--- config.mk ---
export PLATFORM = asap7
export DESIGN_NAME = sat_updown_counter
export DESIGN_NICKNAME = d
export VERILOG_FILES = /design/src/rtl/adpll_counter_pkg.sv /design/src/rtl/leak_timer.sv /design/src/rtl/sat_updown_counter.sv
export SDC_FILE = /design/constraint.sdc
export NUM_CORES = 1
export LEC_CHECK = 0
export BUFFER_PORTS_ARGS = -buffer_cell BUFx4_ASAP7_75t_R
export CAP_MARGIN = 10
export CORE_UTILIZATION = 61
export CORNER = TC
export CTS_BUF_LIST = BUFx16f_ASAP7_75t_R
export CTS_CLUSTER_DIAMETER = 30
export DETAILED_ROUTE_END_ITERATION = 10
export GPL_TIMING_DRIVEN = 0
export PLACE_DENSITY = 0.84
export SLEW_MARGIN = 20
export SYNTH_ARGS = -nofsm -noshare
export SYNTH_HDL_FRONTEND = slang
export SYNTH_HIERARCHICAL = 1
export SYNTH_MINIMUM_KEEP_SIZE = 0
export SYNTH_SLANG_ARGS = --single-unit
--- constraint.sdc ---
# times in ps, capacitances in fF
create_clock -name fpga_clk_i -period 950 [get_ports fpga_clk_i]
set_input_delay 142.5 -clock fpga_clk_i [delete_from_list [all_inputs] [get_ports fpga_clk_i]]
set_output_delay 142.5 -clock fpga_clk_i [all_outputs]
set_load 1 [all_outputs]
--- src/rtl/adpll_counter_pkg.sv ---
// adpll_counter_pkg: count-instruction and mode encodings plus a clog2 helper shared by sat_updown_counter.
package adpll_counter_pkg;
  typedef enum logic [1:0] {DISABLE = 2'b00, COUNT_UP = 2'b01, COUNT_DOWN = 2'b10} count_instr_e;
  typedef enum logic {MODE_SAT = 1'b0, MODE_WRAP = 1'b1} count_mode_e;
  function automatic int clog2(input int v);
    int r = 0;
    while ((1 << r) < v) r++;
    return r;
  endfunction
endpackage

--- src/rtl/leak_timer.sv ---
// leak_timer: emits a one-cycle tick after PERIOD enabled cycles; present only when SAT_UPDOWN_LEAK_EN is defined.
module leak_timer
  import adpll_counter_pkg::*;
#(
  parameter int PERIOD = 256
) (
  input  logic clk,
  input  logic rst,
  input  logic enable,
  input  logic restart,
  output logic tick
);
  localparam int TW = clog2(PERIOD) + 1;
  localparam logic [TW-1:0] LAST = TW'(PERIOD - 1);
  logic [TW-1:0] t_q, t_d;
  always_comb begin
    tick = enable && !restart && t_q == LAST;
    t_d = (restart || tick) ? '0 : enable ? t_q + 1'b1 : t_q;
  end
  always_ff @(posedge clk or posedge rst)
    if (rst) t_q <= '0;
    else t_q <= t_d;
endmodule

--- src/rtl/sat_updown_counter.sv ---
// sat_updown_counter: signed up/down accumulator with symmetric saturation or wrap, load, limit flags and sticky clamp flag.
// Define SAT_UPDOWN_LEAK_EN to let idle, non-zero counts leak one step toward zero every LEAK_PERIOD cycles.
module sat_updown_counter
  import adpll_counter_pkg::*;
#(
  parameter int WIDTH       = 20,
  parameter int STEP_WIDTH  = 4,
  parameter int LEAK_PERIOD = 256
) (
  input  logic                    fpga_clk_i,
  input  logic                    reset_i,
  input  logic                    clear_i,
  input  logic                    load_i,
  input  logic signed [WIDTH-1:0] load_val_i,
  input  logic [1:0]              count_instr_i,
  input  logic [STEP_WIDTH-1:0]   step_i,
  input  logic [WIDTH-2:0]        limit_i,
  input  logic                    wrap_mode_i,
  input  logic                    sticky_clr_i,
  output logic signed [WIDTH-1:0] counter_val_o,
  output logic                    at_max_o,
  output logic                    at_min_o,
  output logic                    sat_sticky_o
);
  localparam int EW = WIDTH + 2;
  localparam logic signed [EW-1:0] ONE = EW'(1);
  if (LEAK_PERIOD < 1) begin : g_bad_period
    $error("LEAK_PERIOD must be >= 1");
  end
  logic signed [WIDTH-1:0] count_q, count_d;
  logic at_max_q, at_max_d, at_min_q, at_min_d, sticky_q, sticky_d;
  logic signed [EW-1:0] cnt_x, step_x, lim_x, neg_lim_x, load_x, sum_x, base_x, next_x;
  logic up, dn, sat, hi, lo, tick;
  assign up = count_instr_i == COUNT_UP;
  assign dn = count_instr_i == COUNT_DOWN;
  assign sat = wrap_mode_i == MODE_SAT;
`ifdef SAT_UPDOWN_LEAK_EN
  leak_timer #(.PERIOD(LEAK_PERIOD)) u_leak (
    .clk    (fpga_clk_i),
    .rst    (reset_i),
    .enable (!up && !dn && !load_i && !clear_i && count_q != '0),
    .restart(up || dn || load_i || clear_i),
    .tick   (tick)
  );
`else
  assign tick = 1'b0;
`endif
  always_comb begin
    cnt_x     = {{2{count_q[WIDTH-1]}}, count_q};
    step_x    = {{(EW - STEP_WIDTH){1'b0}}, step_i};
    lim_x     = {3'b000, limit_i};
    neg_lim_x = -lim_x;
    load_x    = {{2{load_val_i[WIDTH-1]}}, load_val_i};
    // a leak tick only occurs on idle non-zero counts, so it never crosses zero
    sum_x     = tick ? (cnt_x[EW-1] ? cnt_x + ONE : cnt_x - ONE)
              : up ? cnt_x + step_x : dn ? cnt_x - step_x : cnt_x;
    base_x    = load_i ? load_x : sum_x;
    hi        = sat && base_x > lim_x;
    lo        = sat && base_x < neg_lim_x;
    count_d   = WIDTH'(clear_i ? '0 : hi ? lim_x : lo ? neg_lim_x : base_x);
    next_x    = {{2{count_d[WIDTH-1]}}, count_d};
    at_max_d  = next_x == lim_x;
    at_min_d  = next_x == neg_lim_x;
    sticky_d  = clear_i ? 1'b0 : (hi || lo) ? 1'b1 : sticky_clr_i ? 1'b0 : sticky_q;
  end
  always_ff @(posedge fpga_clk_i or posedge reset_i)
    if (reset_i) {count_q, at_max_q, at_min_q, sticky_q} <= '0;
    else {count_q, at_max_q, at_min_q, sticky_q} <= {count_d, at_max_d, at_min_d, sticky_d};
  assign counter_val_o = count_q;
  assign at_max_o      = at_max_q;
  assign at_min_o      = at_min_q;
  assign sat_sticky_o  = sticky_q;
endmodule

==> results.txt, run 1 <==
Status - finished, final reports clean
Largest net degree at the start of global routing - 24
Initial Utilization - 62.0%
Slew at the pin closest to its max-slew limit - 206 ps
Normalized max-slew margin - 35.6%
Final Util - 69.8%
Post-CTS sizing - 0
Drt pass-1 iters - 4
Synth area leaders - DFFASRHQNx1 10%, XNOR2x2 6.8%, OA211x2 5.3%, OR3x1 4.9%, NOR2x1 4.7%
Total Routed Length - 2470 um
Drt wl/cell - 2.69 um
Final Hold Fails - 0
DRT M2 WL - 750 um
Ant diodes - 0
CTS tree - built
Pwr/cell area - 2280 nW/um^2
Num CTS Buffers - 3
TNS Setup - 0 ps
Hold Path Class - reg -> reg
Clock buffer depth - 2
Max Cap Viol - 0
Drt drc - 0
DR vias - 8114
Synthesized flop and latch total - 23
M3 WL post-DR - 1230 um
Worst slack, placed - 82.9 ps
Leak - 71.5 nW
Remaining global-route overflow - 0
Endpoints failing setup - 0
Async S/R FF share, synth - 100%
Top FF cell, synth - DFFASRHQNx1
Synth cell types - 46
Hold_buf cts - 0
Mapped Avg Cell Area - 0.113 sq um
Core area - 136 sq um
Via/cell ratio - 8.85
GRT Overall Usage - 15.3%
Root buffer cell - BUFx16f
Detailed placement HPWL - 2010 um
Nets - 885
Htree depth - 1
DIE WIDTH - 13.8 um
Initial DRC count - 205
Die height - 13.8 um
Area grow syn2layout - 12.5%
Post-synth top area cell - DFFASRHQNx1
Mapped Cells - 746
Startpoint Class - input pin
Placer Congestion - 0.632
Worst setup margin - 115 ps
CTS clock-pin slew for the worst setup and hold paths - 11 ps
WP data required - 968 ps
Top cells by count, synth - 72 x INVx1, 47 x OR3x1, 45 x NOR2x1, 41 x BUFx2, 38 x OA211x2
Routed length on M4 - 374 um
Setup Skew - 1.91 ps
Buffers on Ports - 59
CP arrival - 854 ps
Clock sinks - 23
Row cnt - 43
Fin crit share - 87.9%
Worst-skew pair later-pin latency - 37 ps
Postcts setup bufs - 0
Crit path time final - 835 ps
Worst setup path category - in -> reg
Share of layout cells above drive strength 1 - 40.6%
Fin. max-slew vios - 0
Vias in the first global route - 7231
Max IR drop VDD - 0.00122 V
Global-route wire length before repair - 3760 um
Most frequent cell after synthesis - INVx1
Synth warnings - 32
Post-route ant nets - 0
Max FO, Critical Path - 10
Synthesized area - 84.4 sq um
F_max - 1.20 GHz
# IOs - 74
Top cell type's share of synthesized area - 10.3%
Crit. End Element - flop
Seq/Total Area, Yosys - 10.3%
Die area - 189 sq um
RSZ-0062 raised after global routing - no
metal layers:
layer	vias up	global-route usage (%)	share of wire, %
M6	0	0	0
M2	4284	34.1	30
M4	113	3.44	15
M7	-	0	0
M1	2867	-	-
M3	850	32.4	50
M5	0	4.17	4.3
layout make-up:
class	count	area, sq um
sequential	23	8.72
timing repair buffer	59	6.02
inverter	75	3.34
tap	86	2.51
tie	23	1.01
fill	734	41.1
multi-input combinational	585	67.1
buffer	62	5.21
clock buffer	3	0.962
clock inverter	1	0.0583
worst paths after layout:
kind,startpoint,endpoint,slack (ps),depth (start not counted)
worst min register to register,sat_sticky_o,sat_sticky_o,77,2
max in group asynchronous,reset_i,counter_val_o[16],751,2
min in group asynchronous,reset_i,counter_val_o[0],161,2
worst max-delay path,step_i[0],at_min_o,115,22
worst max register to register,counter_val_o[1],at_min_o,142,21
worst min-delay path,sat_sticky_o,sat_sticky_o,77,2
critical path, cell delays in order:
cell,delay [ps]
BUFx4,24
AND2x2,22
FAx1,29
INVx1,25
AO22x1,34
OA211x2,32
BUFx2,30
AO211x2,27
OA211x2,34
BUFx3,28
XOR2x2,38
AND4x1,33
AND4x1,44
AOI221x1,39
AO211x2,34
BUFx3,30
NAND2x1,39
OR3x1,27
AND4x1,31
AND4x1,31
AND5x1,44
AND3x1,28
where the power goes:
| part | switching, mW | internal [mW] |
|---|---|---|
| sequential | 0.00474 | 0.0254 |
| combinational | 0.0797 | 0.0732 |
| clock | 0.0107 | 0.0222 |
| total | 0.0952 | 0.121 |
cells by family (layout without fill, tap and decap cells):
family / count (synthesis) / in the layout / synth area share [%]
and+or+nand+nor: 301 / 301 / 33.8
AOI/OAI and AO/OA: 222 / 222 / 34.2
buffers and inverters: 137 / 200 / 10.1
xor gates and xnor gates: 50 / 50 / 9.55
DFF: 23 / 23 / 10.3
adders and majority gates: 12 / 12 / 2.04
other: 1 / 23 / 0.0518
cells in the final DEF (no fill, tap or decap), types with 5 or more instances in the layout:
cell type / instances
AND2x2: 35
AND3x1: 35
AND4x1: 26
AND5x1: 6
AO211x2: 7
AO21x1: 32
AO221x1: 15
AO22x1: 8
AO31x2: 5
AO32x1: 9
AOI211x1: 15
AOI21x1: 14
AOI221x1: 5
AOI22x1: 7
BUFx2: 41
BUFx3: 15
BUFx4: 59
DFFASRHQNx1: 23
INVx1: 72
MAJx2: 10
NAND2x1: 37
NAND3x1: 6
NOR2x1: 45
NOR3x1: 5
OA211x2: 38
OA21x2: 25
OA22x2: 9
OAI21x1: 23
OAI22x1: 5
OR2x2: 27
OR3x1: 47
OR4x1: 21
OR5x1: 10
TIEHIx1: 23
XNOR2x2: 36
XOR2x2: 11
stage by stage:
stage | hold slack (ps) | power [mW] | instances | instance area (sq um)
floorplan | 72.4 | 0.152 | 768 | 85.4
global placement | 75.3 | 0.178 | 913 | 93.9
detailed placement | 75.4 | 0.180 | 913 | 93.9
CTS | 76.4 | 0.213 | 917 | 94.9
global route | 78.4 | 0.222 | 917 | 94.9
finish | 76.7 | 0.216 | 917 | 94.9
registers in the layout, indices dropped and copies added (netlist names):
name           count
at_max_o           1
at_min_o           1
counter_val_o     20
sat_sticky_o       1
No activity file was read; power rests on OpenSTA's default activity.
==> run 2: changes to the inputs <==
--- a/config.mk
+++ b/config.mk
@@ -7,13 +7,15 @@
 export LEC_CHECK = 0
 export BUFFER_PORTS_ARGS = -buffer_cell BUFx4_ASAP7_75t_R
 export CAP_MARGIN = 10
-export CORE_UTILIZATION = 61
+export CELL_PAD_IN_SITES_DETAIL_PLACEMENT = 1
+export CELL_PAD_IN_SITES_GLOBAL_PLACEMENT = 1
+export CORE_UTILIZATION = 47
 export CORNER = TC
 export CTS_BUF_LIST = BUFx16f_ASAP7_75t_R
 export CTS_CLUSTER_DIAMETER = 30
 export DETAILED_ROUTE_END_ITERATION = 10
 export GPL_TIMING_DRIVEN = 0
-export PLACE_DENSITY = 0.84
+export PLACE_DENSITY_LB_ADDON = 0.1
 export SLEW_MARGIN = 20
 export SYNTH_ARGS = -nofsm -noshare
 export SYNTH_HDL_FRONTEND = slang
==> results.txt, run 2 (synthesis gave the netlist of run 1 again) <==
Crit-path cells - BUFx4 > AND2x2 > FAx1 > INVx1 > AO22x1 > OA211x2 > BUFx2 > AO211x2 > OA211x2 > BUFx3 > XOR2x2 > AND4x1 > AND4x1 > AOI221x1 > AO211x2 > BUFx3 > NAND2x1 > OR3x1 > AND4x1 > AND4x1 > AND5x1 > AND3x1
Endpoints failing setup - 0 (unchanged)
Nets - 885 (unchanged)
Initial DRC count - 215 (+4.9%)
Remaining global-route overflow - 0 (unchanged)
Hold Path Class - reg -> reg
Detailed placement HPWL - 2250 um (+12%)
Buffers on Ports - 59 (unchanged)
CP max-delay cell - AND4x1
Slew at the pin closest to its max-slew limit - 202 ps (-4.02 ps)
Root buffer cell - BUFx16f
Area grow syn2layout - 12.9%
Post-CTS sizing - 0 (unchanged)
Total power draw - 0.217 mW (+0.49%)
Final hold slack - 78.3 ps (+1.60 ps)
Setup Skew - 2.30 ps (+0.390 ps)
Placer Congestion - 0.615 (-2.8%)
GRT Overall Usage - 13.4% (-1.9 points)
Clock sinks - 23 (unchanged)
Slowest stage delay, CP - 45 ps (about the same)
Final non-filler cell total - 929 (+1.3%)
CTS clock-pin slew for the worst setup and hold paths - 11 ps (about the same)
Normalized max-slew margin - 36.8% (+1.3 points)
Max FO, Critical Path - 10 (unchanged)
Global-route wire length before repair - 4080 um (+8.3%)
Max Cap Viol - 0 (unchanged)
RSZ-0062 raised after global routing - no
Worst setup path category - in -> reg
F_max - 1.18 GHz (-1.2%)
Final instance area - 95.3 sq um (+0.37%)
Worst-skew pair later-pin latency - 38 ps (about the same)
Clock buffer depth - 2 (unchanged)
# IOs - 74 (unchanged)
CP arrival - 865 ps (+11 ps)
Placed inst area - 94.2 sq um (+0.37%)
Row cnt - 49 (+14%)
Post-route ant nets - 0 (unchanged)
Largest net degree at the start of global routing - 24 (unchanged)
Most frequent cells in the layout - 72 x INVx1, 59 x BUFx4, 47 x OR3x1, 45 x NOR2x1, 41 x BUFx2
Delay-heaviest family, CP - simple AND/OR/NAND/NOR gates
Via/cell ratio - 8.51 (-3.8%)
Postcts setup bufs - 0 (unchanged)
Num CTS Buffers - 3 (unchanged)
Total Routed Length - 2730 um (+11%)
Initial Utilization - 47.8% (-14 points)
Max reg flops - 20 (unchanged)
Core area - 176 sq um (+30%)
Status - finished, final reports clean
CP bufs+invs - 5 (unchanged)
Vias in the first global route - 7287 (+0.77%)
DR vias - 7909 (-2.5%)
Max IR drop VDD - 0.00100 V (-18%)
Fin. max-slew vios - 0 (unchanged)
Crit path time final - 846 ps (+10.4 ps)
Drt pass-1 iters - 4 (unchanged)
TNS Setup - 0 ps (unchanged)
Commonest non-fill, non-tap cell in the layout - INVx1
Crit-path most repeated cell - AND4x1
CTS tree - built
Startpoint Class - input pin
Fin crit share - 89.0% (+1.1 points)
Htree depth - 1 (unchanged)
Cells after DPL - 925 (+1.3%)
Drt wl/cell - 2.94 um (+9.3%)
Crit. End Element - flop
Final Hold Fails - 0 (unchanged)
Ant diodes - 0 (unchanged)
Share of layout cells above drive strength 1 - 40.6% (unchanged)
Pwr/cell area - 2280 nW/um^2 (+0.13%)
DIE WIDTH - 15.4 um (+12%)
Drt drc - 0 (unchanged)
WP data required - 969 ps (about the same)
Hold_buf cts - 0 (unchanged)
Leak - 71.5 nW (unchanged)
Die area - 237 sq um (+25%)
Die height - 15.4 um (+12%)
run 2: metal layers:
metal  share of wire (%)  wire length [um]  up-vias  GRT usage [%]
M5                   2.9                79        0           2.93
M1                     -                 -     2867              -
M7                     0                 0        -              0
M2                    39              1050     4412           31.8
M3                    49              1350      559           28.0
M6                     0                 0        0              0
M4                   9.2               250       71           1.74
run 2: final cells by class:
class | count | area [sq um]
tap | 98 | 2.86
fill | 1357 | 81.2
clock buffer | 3 | 0.962
multi-input combinational | 585 | 67.1
buffer | 62 | 5.21
inverter | 75 | 3.34
clock inverter | 1 | 0.0583
tie | 23 | 1.01
timing repair buffer | 59 | 6.02
sequential | 23 | 8.72
run 2: final timing paths:
kind,to,slack (ps),startpoint,depth (start not counted)
worst max-delay path,at_min_o,104,step_i[0],22
worst min-delay path,sat_sticky_o,78,sat_sticky_o,2
worst max register to register,at_min_o,131,counter_val_o[1],21
worst min register to register,sat_sticky_o,78,sat_sticky_o,2
max in group asynchronous,counter_val_o[16],753,reset_i,2
min in group asynchronous,counter_val_o[0],158,reset_i,2
run 2: metrics by stage:
| stage | setup slack, ps | utilization (%) |
|---|---|---|
| floorplan | 178 | - |
| global route | 93.3 | 54.0 |
| CTS | 116 | 54.0 |
| global placement | 80.5 | 53.4 |
| finish | 104 | 54.0 |
| detailed placement | 76.5 | 53.4 |
run 2: worst register-to-register path: stages (launching register included):
cell and delay [ps]:
DFFASRHQNx1 80, INVx1 35, FAx1 42, INVx1 25
AO22x1 34, OA211x2 32, BUFx2 31, AO211x2 27
OA211x2 35, BUFx3 29, XOR2x2 39, AND4x1 34
AND4x1 45, AOI221x1 45, AO211x2 37, BUFx3 28
NAND2x1 40, OR3x1 27, AND4x1 31, AND4x1 35
AND5x1 45, AND3x1 27
run 2: power breakdown:
| group | total, mW | internal [mW] | switching [mW] | leakage, nW |
|---|---|---|---|---|
| combinational | 0.154 | 0.0732 | 0.0807 | 66.2 |
| sequential | 0.0301 | 0.0254 | 0.00465 | 3.66 |
| clock | 0.0330 | 0.0222 | 0.0109 | 1.59 |
